`config.mk`:
```
export PLATFORM = ihp-sg13g2
export DESIGN_NAME = pc_fetch_controller
export DESIGN_NICKNAME = d
export VERILOG_FILES = /design/src/rtl/pc_fetch_controller.sv
export SDC_FILE = /design/constraint.sdc
export NUM_CORES = 1
export LEC_CHECK = 0
export BUFFER_PORTS_ARGS = -buffer_cell sg13g2_buf_2
export CORE_ASPECT_RATIO = 0.8
export CORE_MARGIN = 24
export CORE_UTILIZATION = 58
export DETAILED_ROUTE_END_ITERATION = 16
export PLACE_DENSITY_LB_ADDON = 0.1
export SYNTH_ARGS = -nofsm -noshare
export SYNTH_HDL_FRONTEND = slang
export SYNTH_SLANG_ARGS = --single-unit
```
`constraint.sdc`:
```
create_clock -name clk -period 4.35 [get_ports clk]
set_clock_uncertainty 0.15 [all_clocks]
set_input_delay 1.0875 -clock clk [delete_from_list [all_inputs] [get_ports clk]]
set_output_delay 1.0875 -clock clk [all_outputs]
set_load 0.02 [all_outputs]
```
`src/rtl/pc_fetch_controller.sv`:
```
// pc_fetch_controller: owns the program counter, fetches instruction words from
// instruction memory over a req/ack handshake and presents each one to decode
// over a valid/ready handshake. Redirects on jump / taken branch at accept,
// counts retired instructions and flags a sticky error on a memory timeout.
//
// Ports:
//   clk, rst         clock, asynchronous active-high reset
//   imem_req         fetch request (high only while fetching)
//   imem_addr        fetch address (always equals pc)
//   imem_ack         memory returns imem_data this cycle
//   imem_data        instruction word from memory
//   instr            latched instruction presented to decode
//   instr_valid      instr valid (high only while issuing)
//   instr_ready      decode accepts instr
//   branch, zero     conditional branch and its ALU zero flag
//   jump             unconditional jump
//   immed            sign-extended word offset / jump word index
//   pc               current program counter
//   retired_count    number of accepted instructions (wraps)
//   fetch_err        sticky memory-timeout flag
module pc_fetch_controller #(
  parameter logic [31:0] RESET_PC = 32'h0000_0000,
  parameter int unsigned MAX_WAIT = 8
) (
  input  logic        clk,
  input  logic        rst,
  output logic        imem_req,
  output logic [31:0] imem_addr,
  input  logic        imem_ack,
  input  logic [31:0] imem_data,
  output logic [31:0] instr,
  output logic        instr_valid,
  input  logic        instr_ready,
  input  logic        branch,
  input  logic        zero,
  input  logic        jump,
  input  logic [31:0] immed,
  output logic [31:0] pc,
  output logic [31:0] retired_count,
  output logic        fetch_err
);

  localparam int unsigned XLEN   = 32;
  localparam int unsigned WAIT_W = (MAX_WAIT > 1) ? $clog2(MAX_WAIT) : 1;
  localparam logic [XLEN-1:0] PC_MASK = ~XLEN'(3);

  typedef enum logic [1:0] {
    IDLE  = 2'd0,
    FETCH = 2'd1,
    ISSUE = 2'd2,
    ERROR = 2'd3
  } state_t;

  state_t            state, state_d;
  logic [XLEN-1:0]   pc_d, instr_d, retired_d;
  logic [XLEN-1:0]   seq_pc, br_pc, jmp_pc;
  logic [WAIT_W-1:0] wait_cnt, wait_d;
  logic              req_d, valid_d, err_d;

  // Candidate next-PC values; the shift by 2 drops the top two immed bits.
  assign seq_pc    = pc + XLEN'(4);
  assign jmp_pc    = immed << 2;
  assign br_pc     = seq_pc + jmp_pc;
  assign imem_addr = pc;

  // State register
  always_ff @(posedge clk or posedge rst) begin
    if (rst) state <= IDLE;
    else     state <= state_d;
  end

  // Next-state and datapath update
  always_comb begin
    state_d   = state;
    pc_d      = pc;
    instr_d   = instr;
    wait_d    = wait_cnt;
    retired_d = retired_count;
    err_d     = fetch_err;
    case (state)
      IDLE: begin
        state_d = FETCH;
        wait_d  = '0;
      end
      FETCH: begin
        // An ack in the final allowed cycle still counts as a successful fetch.
        if (imem_ack) begin
          instr_d = imem_data;
          state_d = ISSUE;
        end else if (wait_cnt == WAIT_W'(MAX_WAIT - 1)) begin
          state_d = ERROR;
          err_d   = 1'b1;
        end else begin
          wait_d = wait_cnt + WAIT_W'(1);
        end
      end
      ISSUE: begin
        if (instr_ready) begin
          retired_d = retired_count + XLEN'(1);
          if (jump)               pc_d = jmp_pc & PC_MASK;
          else if (branch & zero) pc_d = br_pc & PC_MASK;
          else                    pc_d = seq_pc & PC_MASK;
          state_d = FETCH;
          wait_d  = '0;
        end
      end
      ERROR: begin
        err_d = 1'b1;
      end
      default: begin
        state_d = IDLE;
      end
    endcase
    // Handshake outputs are registered from the upcoming state.
    req_d   = (state_d == FETCH);
    valid_d = (state_d == ISSUE);
  end

  // Datapath and output registers
  always_ff @(posedge clk or posedge rst) begin
    if (rst) begin
      pc            <= RESET_PC & PC_MASK;
      instr         <= '0;
      wait_cnt      <= '0;
      retired_count <= '0;
      fetch_err     <= 1'b0;
      imem_req      <= 1'b0;
      instr_valid   <= 1'b0;
    end else begin
      pc            <= pc_d;
      instr         <= instr_d;
      wait_cnt      <= wait_d;
      retired_count <= retired_d;
      fetch_err     <= err_d;
      imem_req      <= req_d;
      instr_valid   <= valid_d;
    end
  end

endmodule
```
==> results by group, run 1 <==
GRT
  • Global-route wire length before repair: approximately 54000 um
  • Maximum number of pins on one net before global-route repair: 17
  • Initial antenna violation count: 0
  • GR Overflow Total: 0
  • All-Layer GR Usage: approximately a tenth
  • Number of global-route vias before repair: slightly above 8000

Floorplanning
  • Num rows: 38
  • Die Wd: 232.2 um
  • Die height: ~200 um
  • Core ar.: approximately 26000 um2
  • # IOs: 202
  • # Taps: 0
  • Initial Utilization: about three fifths
  • Die area: about 45000 um2

Synthesis
  • #FFs+latches synth: just over 100
  • Syn Area/Cell: 13.99 um2
  • Post-Syn Area: between 15000 and 20000 um2
  • Cells after Synth: between 1000 and 1500
  • Sequential area share after synthesis: between 30% and 40%
  • Synth warnings: 1
  • Post-synthesis cell type count: between 40 and 50

Placed design
  • Placed insts: about 1300
  • GPL Wtd Cong: 0.5677
  • Port bufs: between 150 and 200
  • Hpwl dp: about 29000 um
  • Placed inst area: ~17000 um2

Layout
  • Design Area, Final: around 18000 um2
  • Fillers: ~1400
  • Commonest non-fill, non-tap cell in the layout: buf_2
  • ANT cells: 0
  • Fin nets: between 1000 and 1500
  • Final cell count without fillers: 1326
  • P&R area growth vs syn: 11.16%
  • Most frequent cells in the layout: buf_2 (195), o21ai_1 (141), buf_1 (118)
  • Ratio of cells with drive above 1 in the final layout: roughly 18%
  • Post-layout utilization of the core: about two thirds

CTS
  • CTS H-Tree Depth: 4
  • Hold_buf cts: 0
  • Clk pin slew, worst setup/hold paths: roughly 0.03 ns
  • Sink Count: slightly above 100
  • PostCTS Resize Cnt: 0
  • Clock Latency Late Sink: roughly 0.29 ns
  • Clk Tree Root Cell: buf_8
  • CTS tree: built
  • TritonCTS buffer count: 17
  • Post-CTS Setup Bufs: 0
  • Max Root-Sink Buffers: 2

Timing
  • Max-fanout violation count: 1
  • Setup_tns: 0 ns
  • Minimum clock period: about 4.1 ns
  • Max Slew Vio Count: 0
  • Max transition margin: between 80% and 90%
  • RSZ-0062 raised after global routing: false
  • Final count of hold timing violations: 0
  • Slew @ Worst Pin: approximately 0.50 ns
  • Hold_ws: around 0.14 ns
  • Final period util: 93.70%
  • Final Setup Violations: 0
  • FMAX: 245.4 MHz

Routing
  • Total DRC errors in the routed layout: 0
  • Average routed wire per standard cell: between 20 and 30 um
  • Via density: 6.305
  • First drt pass iteration count: 5
  • Final wirelength: roughly 35000 um
  • 1st-iter DRT viols: around 600
  • Vias: 8361
  • Antenna Nets Post-Route: 0

Outcome
  • Status: finished with violations
  • Violated checks: fanout limit

Critical path
  • R2r worst-path depth: 20
  • Worst EP required: about 4.4 ns
  • Crit path arrival time: between 4 and 5 ns
  • CP startpoint kind: input pin
  • CP Capture Type: flip-flop
  • Critical path fanouts, max: 4
  • CP Class: in -> reg

Run
  • Max_cap viols: 0

Worst hold path
  • Worst min path class: reg -> reg
  • Worst Hold Depth: 1

Power and ir drop
  • Lkg Pwr: about 660 nW
  • Worst IR Drop VDD: 6.867 mV
  • PD cells: 129.6 nW/um2
## final cells by class
| type | count | area [um2] | area share, % |
|---|---|---|---|
| timing repair buffer | 313 | 2625 | 15.00 |
| clock inverter | 10 | 54.43 | 0.3109 |
| tie | 4 | 29.03 | 0.1658 |
| sequential | 102 | 4997 | 28.54 |
| inverter | 54 | 303.0 | 1.731 |
| clock buffer | 17 | 749.3 | 4.280 |
| multi-input combinational | 826 | 8749 | 49.97 |
## per-stage QoR
step / power (mW) / worst slack (ns)
floorplan: 1.402 / 0.3068
global placement: 1.434 / 0.1051
detailed placement: 1.437 / 0.02713
CTS: 2.280 / 0.3207
global route: 2.331 / 0.02940
finish: 2.268 / 0.2742
## path summary, 6_finish.rpt
| check | from | end | slack (ns) |
|---|---|---|---|
| setup / recovery | immed[1] | imem_addr[22]$_DFFE_PP0P_ | 0.27 |
| hold / removal | fetch_err$_DFFE_PP0P_ | fetch_err$_DFFE_PP0P_ | 0.14 |
| setup reg to reg | imem_addr[4]$_DFFE_PP0P_ | imem_addr[30]$_DFFE_PP0P_ | 0.60 |
| hold reg to reg | fetch_err$_DFFE_PP0P_ | fetch_err$_DFFE_PP0P_ | 0.14 |
| max in group asynchronous | rst | imem_addr[18]$_DFFE_PP0P_ | 2.35 |
| min in group asynchronous | rst | retired_count[27]$_DFFE_PP0P_ | 1.12 |
## per-layer routing
metal | wire length, um | vias to the layer above | global-route usage (%) | share of wire [%]
Metal2 | 18730 | 3833 | 24.32 | 53
Metal5 | 2 | - | 0 | 0.0056
Metal4 | 799 | 2 | 0 | 2.3
Metal1 | - | 4347 | - | -
Metal3 | 15960 | 179 | 16.26 | 45
## critical path, cell delays in order
cell      delay (ns)
buf_2           0.07
nor4_1          0.13
or4_1           0.17
a221oi_1        0.15
a221oi_1        0.20
nor3_2          0.10
a221oi_1        0.17
a221oi_1        0.07
buf_1           0.13
a221oi_1        0.19
a221oi_1        0.13
nand3b_1        0.23
o21ai_1         0.18
a221oi_1        0.13
buf_1           0.12
o21ai_1         0.10
a21oi_1         0.09
o21ai_1         0.20
mux2_1          0.22
nor4_1          0.11
nand3b_1        0.10
## cell families after synthesis
| kind of cell | Yosys count | synth area share [%] |
|---|---|---|
| AO/OA/AOI/OAI | 306 | 19.57 |
| buffers and inverters | 197 | 12.67 |
| flip-flops | 102 | 31.73 |
| AND/OR/NAND/NOR | 385 | 22.03 |
| XOR/XNOR | 72 | 6.637 |
| multiplexers | 63 | 7.316 |
| other | 1 | 0.04609 |
## registers in the layout (all words and copies together), names as in the netlist
name / cells
fetch_err: 1
instr_valid: 1
wait_cnt: 3
state: 2
instr: 32
imem_req: 1
retired_count: 32
imem_addr: 30
## cells in the mapped netlist
library cell / n / area share (%)
a21o_1: 20 / 1.6
a21o_2: 1 / 0.092
a21oi_1: 74 / 4.3
a221oi_1: 28 / 2.6
a22oi_1: 42 / 2.9
and2_1: 18 / 1.0
and3_1: 10 / 0.81
and3_2: 4 / 0.32
and4_1: 8 / 0.74
and4_2: 3 / 0.31
buf_1: 87 / 4.0
buf_16: 1 / 0.29
buf_2: 10 / 0.58
buf_4: 15 / 1.4
buf_8: 30 / 4.5
dfrbpq_1: 102 / 32
inv_1: 49 / 1.7
inv_2: 5 / 0.23
mux2_1: 58 / 6.7
mux2_2: 5 / 0.63
nand2_1: 88 / 4.1
nand2_2: 1 / 0.069
nand2b_1: 21 / 1.2
nand2b_2: 1 / 0.092
nand3_1: 51 / 2.9
nand3b_1: 9 / 0.73
nand4_1: 4 / 0.28
nor2_1: 84 / 3.9
nor2_2: 4 / 0.28
nor2b_1: 7 / 0.40
nor3_1: 34 / 2.0
nor3_2: 2 / 0.21
nor4_1: 10 / 0.69
nor4_2: 4 / 0.55
o21ai_1: 141 / 8.1
or2_1: 15 / 0.86
or3_1: 2 / 0.16
or4_1: 5 / 0.46
tielo: 1 / 0.046
xnor2_1: 55 / 5.1
xor2_1: 17 / 1.6
## report_power, final
group | internal, mW | switching, mW
clock network | 0.557 | 0.282
logic | 0.0686 | 0.106
registers | 1.25 | 0.000369
total | 1.88 | 0.389
Power figures use the tool's default switching activity.
==> inputs of run 2 (changes only) <==
Settings changed: RECOVER_POWER set to 50.
==> run 2 against run 1 <==
  * Final area fell by 0.53%
  * Setup slack improved by 0.016 ns
  * The flow still finishes with violations (fanout limit)
  * Maximum frequency is 0.39% higher
  * Highest routed layer unchanged
==> results by group, run 2 (synthesis results as in run 1) <==
Routing
  • Vias: around 8300
  • Antenna Nets Post-Route: 0
  • Total DRC errors in the routed layout: 0
  • Average routed wire per standard cell: ~27 um
  • Via density: ~6.3
  • Metal4 Routed Length: about 840 um
  • 1st-iter DRT viols: around 620
  • First drt pass iteration count: 5
  • Final wirelength: 35350 um
  • Metal2 wire length: about 19000 um
  • Metal3 wire length: between 15000 and 20000 um

CTS
  • Clock Latency Late Sink: slightly below 0.3 ns
  • Sink Count: 102
  • Hold_buf cts: 0
  • CTS tree: built
  • TritonCTS buffer count: 17
  • Clk Tree Root Cell: buf_8
  • Clk pin slew, worst setup/hold paths: roughly 0.03 ns
  • Post-CTS Setup Bufs: 0
  • CTS H-Tree Depth: 4
  • PostCTS Resize Cnt: 0
  • Max Root-Sink Buffers: 2

Critical path
  • CP Capture Type: flip-flop
  • Critical path fanouts, max: 4
  • Crit path arrival time: around 4.1 ns
  • End point of the critical path: imem_addr[22]$_DFFE_PP0P_
  • CP Class: in -> reg
  • Cells along the critical path: buf_2 -> nor4_1 -> or4_1 -> a221oi_1 -> a221oi_1 -> nor3_2 -> a221oi_1 -> a221oi_1 -> buf_1 -> a221oi_1 -> a221oi_1 -> nand3b_1 -> o21ai_1 -> a221oi_1 -> buf_1 -> o21ai_1 -> a21oi_1 -> o21ai_1 -> mux2_1 -> nor4_1 -> nand3b_1
  • Slowest stage cell, crit path: nand3b_1
  • Critical R2R Launch: imem_addr[4]$_DFFE_PP0P_
  • CP bufs+invs: 3
  • Critical path's top delay family: compound AO/OA/AOI/OAI gates
  • Worst EP required: 4.37 ns
  • CP startpoint kind: input pin
  • R2R Path End: imem_addr[30]$_DFFE_PP0P_
  • Crit path from: immed[1]
  • R2R Setup Slk: about 0.6 ns
  • R2r worst-path depth: 20
  • Slowest stage delay, CP: 0.23 ns
  • Path length in cells of the critical path: 21
  • CP most frequent cell: a221oi_1

Worst hold path
  • Hold Startpoint: fetch_err$_DFFE_PP0P_
  • Worst min path class: reg -> reg

Timing
  • Minimum clock period: slightly above 4 ns
  • Max transition margin: between 80 and 90%
  • FMAX: ~250 MHz
  • RSZ-0062 raised after global routing: false
  • Max-fanout violation count: 1
  • Slew @ Worst Pin: 0.4898 ns
  • Final count of hold timing violations: 0
  • Max Slew Vio Count: 0
  • Setup_tns: 0 ns
  • Hold_ws: around 0.14 ns
  • Final period util: between 90% and 100%
  • Final Setup Violations: 0

Layout
  • Commonest non-fill, non-tap cell in the layout: buf_1
  • ANT cells: 0
  • Ratio of cells with drive above 1 in the final layout: 14.40%
  • P&R area growth vs syn: 10.58%
  • Most frequent cells in the layout: buf_1 (169), buf_2 (144), o21ai_1 (141)
  • Fin nets: 1389

GRT
  • GR Overflow Total: 0
  • Initial antenna violation count: 0
  • Maximum number of pins on one net before global-route repair: 17
  • Global-route wire length before repair: 54380 um
  • All-Layer GR Usage: just under 10%
  • Number of global-route vias before repair: ~8300

Placed design
  • Hpwl dp: 28880 um
  • GPL Wtd Cong: between 0.5 and 0.6
  • Port bufs: 195

Outcome
  • Status: finished with violations
  • Violated checks: fanout limit

Power and ir drop
  • Lkg Pwr: 655.7 nW
  • Worst IR Drop VDD: a little under 7 mV
  • PD cells: between 100 and 150 nW/um2

Floorplanning
  • # Taps: 0
  • Die area: 45370 um2
  • Num rows: 38
  • # IOs: about 200
  • Die Wd: 232.2 um
  • Die height: 195.4 um
  • Initial Utilization: 59.64%
  • Core ar.: 26410 um2

Run
  • Max_cap viols: 0
## run 2: cell count changes in the layout (fill, tap and decap cells not counted)
| cell | change |
|---|---|
| buf_1 | +51 |
| buf_2 | -51 |
## run 2: per-stage QoR
step | power [mW] | area, um2 | cells | util (%) | worst slack (ns)
global route | 2.330 | 17410 | 1326 | 65.95 | 0.02940
global placement | 1.434 | 16700 | 1299 | 63.25 | 0.1051
floorplan | 1.402 | 15770 | 1129 | - | 0.3068
detailed placement | 1.437 | 16700 | 1299 | 63.25 | 0.02713
CTS | 2.280 | 17510 | 1326 | 66.30 | 0.3207
finish | 2.267 | 17410 | 1326 | 65.95 | 0.2902
## run 2: how the worst min path moves through the flow
stage / endpoint / depth (start not counted) / slack (ns)
floorplan: wait_cnt[1]$_DFFE_PP0P_ / 2 / 0.14
global placement: retired_count[31]$_DFFE_PP0P_ / 1 / 0.12
detailed placement: retired_count[23]$_DFFE_PP0P_ / 1 / 0.13
CTS: fetch_err$_DFFE_PP0P_ / 1 / 0.14
global route: retired_count[12]$_DFFE_PP0P_ / 1 / 0.15
finish: fetch_err$_DFFE_PP0P_ / 1 / 0.14
## run 2: layout make-up
cell class / instances / area [um2]
Tie cell: 4 / 29.03
Sequential cell: 102 / 4997
Fill cell: 1386 / 8992
Multi-Input combinational cell: 826 / 8749
Timing Repair Buffer: 313 / 2533
Clock inverter: 10 / 54.43
Inverter: 54 / 303.0
Clock buffer: 17 / 749.3
## run 2: where the power goes
group	internal (mW)	switching, mW	total [mW]
logic	0.0684	0.106	0.174
registers	1.25	0.000369	1.25
clock network	0.557	0.281	0.839
total	1.88	0.388	2.27
## run 2: metal layers
layer,global-route usage [%],vias to the layer above,part of all wire (%)
Metal1,-,4344,-
Metal2,24.32,3824,53
Metal3,16.26,166,45
Metal4,0,2,2.4
Metal5,0,-,0.0057
==> inputs of run 3 (changes only) <==
Settings changed: GPL_TIMING_DRIVEN set to 0.
==> run 3 against run 2 <==
  * The run still ends with fanout limit unresolved
  * Routed wire length rose by 19%
  * Global-route usage is 2.1 points higher
  * Non-clock buffer count up 95
  * Setup slack lost 0.21 ns
  * Critical endpoint unchanged
  * Largest cell class unchanged
  * Critical path type unchanged
==> results by group, run 3 (synthesis results as in run 1) <==
Floorplanning
  • # Taps: 0
  • Die area: 45370 um2
  • Initial Utilization: 59.64%
  • Num rows: 38
  • Die height: 195.4 um
  • # IOs: between 200 and 250
  • Die Wd: 232.2 um
  • Core ar.: about 26000 um2

CTS
  • Sink Count: roughly 100
  • Hold_buf cts: 0
  • CTS H-Tree Depth: 4
  • Max Root-Sink Buffers: 2
  • Clk pin slew, worst setup/hold paths: about 0.03 ns
  • Clock Latency Late Sink: 0.30 ns
  • CTS tree: built
  • Clk Tree Root Cell: buf_8
  • TritonCTS buffer count: 17

Timing
  • Final count of hold timing violations: 0
  • Minimum clock period: approximately 4.3 ns
  • Max Slew Vio Count: 0
  • Final period util: a little over nine tenths
  • RSZ-0062 raised after global routing: false
  • Final Setup Violations: 0
  • Max transition margin: between 70% and 80%
  • Slew @ Worst Pin: about 0.51 ns
  • Max-fanout violation count: 1
  • Hold_ws: 0.1355 ns
  • FMAX: 234.1 MHz

Layout
  • Ratio of cells with drive above 1 in the final layout: about 15%
  • Multi-input gate area: a little under 9000 um2
  • Final cell count without fillers: 1421
  • Fillers: 1338
  • Most frequent cells in the layout: buf_1 (240), o21ai_1 (141), buf_2 (121)
  • Design Area, Final: 18730 um2
  • ANT cells: 0
  • Commonest non-fill, non-tap cell in the layout: buf_1
  • Fin nets: between 1000 and 1500
  • Reg area: 4997 um2
  • Post-layout utilization of the core: 70.94%
  • P&R area growth vs syn: 18.94%

Critical path
  • Slowest stage delay, CP: between 0.2 and 0.3 ns
  • Cells along the critical path: buf_4 -> nor3_1 -> or4_1 -> buf_4 -> a221oi_1 -> o21ai_1 -> nor3_2 -> o21ai_1 -> a221oi_1 -> buf_4 -> a221oi_1 -> a221oi_1 -> nand3b_1 -> o21ai_1 -> a221oi_1 -> o21ai_1 -> a21oi_1 -> o21ai_1 -> mux2_1 -> nor4_1 -> nand3b_1
  • Critical path fanouts, max: 7
  • Crit path arrival time: ~4.3 ns
  • CP bufs+invs: 3
  • Worst EP required: around 4.4 ns
  • CP Class: in -> reg
  • Slowest stage cell, crit path: a221oi_1
  • CP startpoint kind: input pin
  • CP Capture Type: flip-flop
  • Critical path's top delay family: compound AO/OA/AOI/OAI gates

GRT
  • GR Overflow Total: 0
  • Initial antenna violation count: 0
  • Maximum number of pins on one net before global-route repair: 17
  • Global route hottest layer: Metal2
  • Metal2 Resource Use GR: just under 30%
  • GR Util Metal3: between 10% and 20%
  • Global-route wire length before repair: between 60000 and 70000 um
  • Grt Metal4 use: less than 1%
  • Number of global-route vias before repair: around 9000
  • All-Layer GR Usage: between 10% and 20%

Routing
  • Total DRC errors in the routed layout: 0
  • Vias: 9227
  • Metal3 wire length: about 19000 um
  • First drt pass iteration count: 4
  • Metal2 wire length: approximately 21000 um
  • 1st-iter DRT viols: between 800 and 900
  • Antenna Nets Post-Route: 0
  • Average routed wire per standard cell: a little under 30 um
  • Metal4 Routed Length: 1822 um
  • Final wirelength: roughly 42000 um
  • Via density: about 6.5

Outcome
  • Status: finished with violations
  • Violated checks: fanout limit

Placed design
  • Placed inst area: about 18000 um2
  • Placed insts: about 1400
  • GPL Wtd Cong: around 0.57
  • Port bufs: ~180
  • Hpwl dp: 33700 um

Power and ir drop
  • Worst IR Drop VDD: between 10 and 15 mV
  • Total Power Consumption: approximately 2.3 mW
  • PD cells: approximately 120 nW/um2
  • Lkg Pwr: about 600 nW

Worst hold path
  • Worst min path class: reg -> reg

Run
  • Max_cap viols: 0
[run 3: per-layer routing]
| layer | vias to the layer above | share of wire, % |
|---|---|---|
| Metal5 | - | 0.062 |
| Metal4 | 6 | 4.3 |
| Metal3 | 353 | 45 |
| Metal2 | 4325 | 51 |
| Metal1 | 4543 | - |
[run 3: cell type report]
class / instances / area share [%]
Tie cell: 4 / 0.1550
Buffer: 143 / 9.037
Clock inverter: 10 / 0.2906
Inverter: 54 / 1.618
Sequential cell: 102 / 26.68
Multi-Input combinational cell: 826 / 46.84
Clock buffer: 17 / 4.000
Timing Repair Buffer: 265 / 11.38
[run 3: final timing paths]
path / slack, ns / to / cells past startpoint / from
max: 0.08 / imem_addr[22]$_DFFE_PP0P_ / 21 / immed[1]
min: 0.14 / retired_count[12]$_DFFE_PP0P_ / 1 / retired_count[12]$_DFFE_PP0P_
max reg2reg: 0.24 / imem_addr[30]$_DFFE_PP0P_ / 29 / imem_addr[4]$_DFFE_PP0P_
min reg2reg: 0.14 / retired_count[12]$_DFFE_PP0P_ / 1 / retired_count[12]$_DFFE_PP0P_
max in group asynchronous: 2.16 / retired_count[27]$_DFFE_PP0P_ / 6 / rst
min in group asynchronous: 1.11 / imem_addr[26]$_DFFE_PP0P_ / 3 / rst
[run 3: what timing repair did]
action	CTS	global route
resized for setup	0	9
endpoints found under the setup margin	0	7
setup buffers	0	8
[run 3: metrics by stage]
step	worst slack, ns	setup TNS [ns]
after floorplan	0.3068	0
after CTS	0.02526	0
after global routing	0.004896	0
after detailed placement	-0.1348	-0.2306
final	0.07864	0
after global placement	-0.02719	-0.04641
[run 3: report_power, final]
part | internal [mW] | total, mW | switching (mW)
logic | 0.0832 | 0.204 | 0.121
clock network | 0.558 | 0.854 | 0.295
registers | 1.25 | 1.25 | 0.0000407
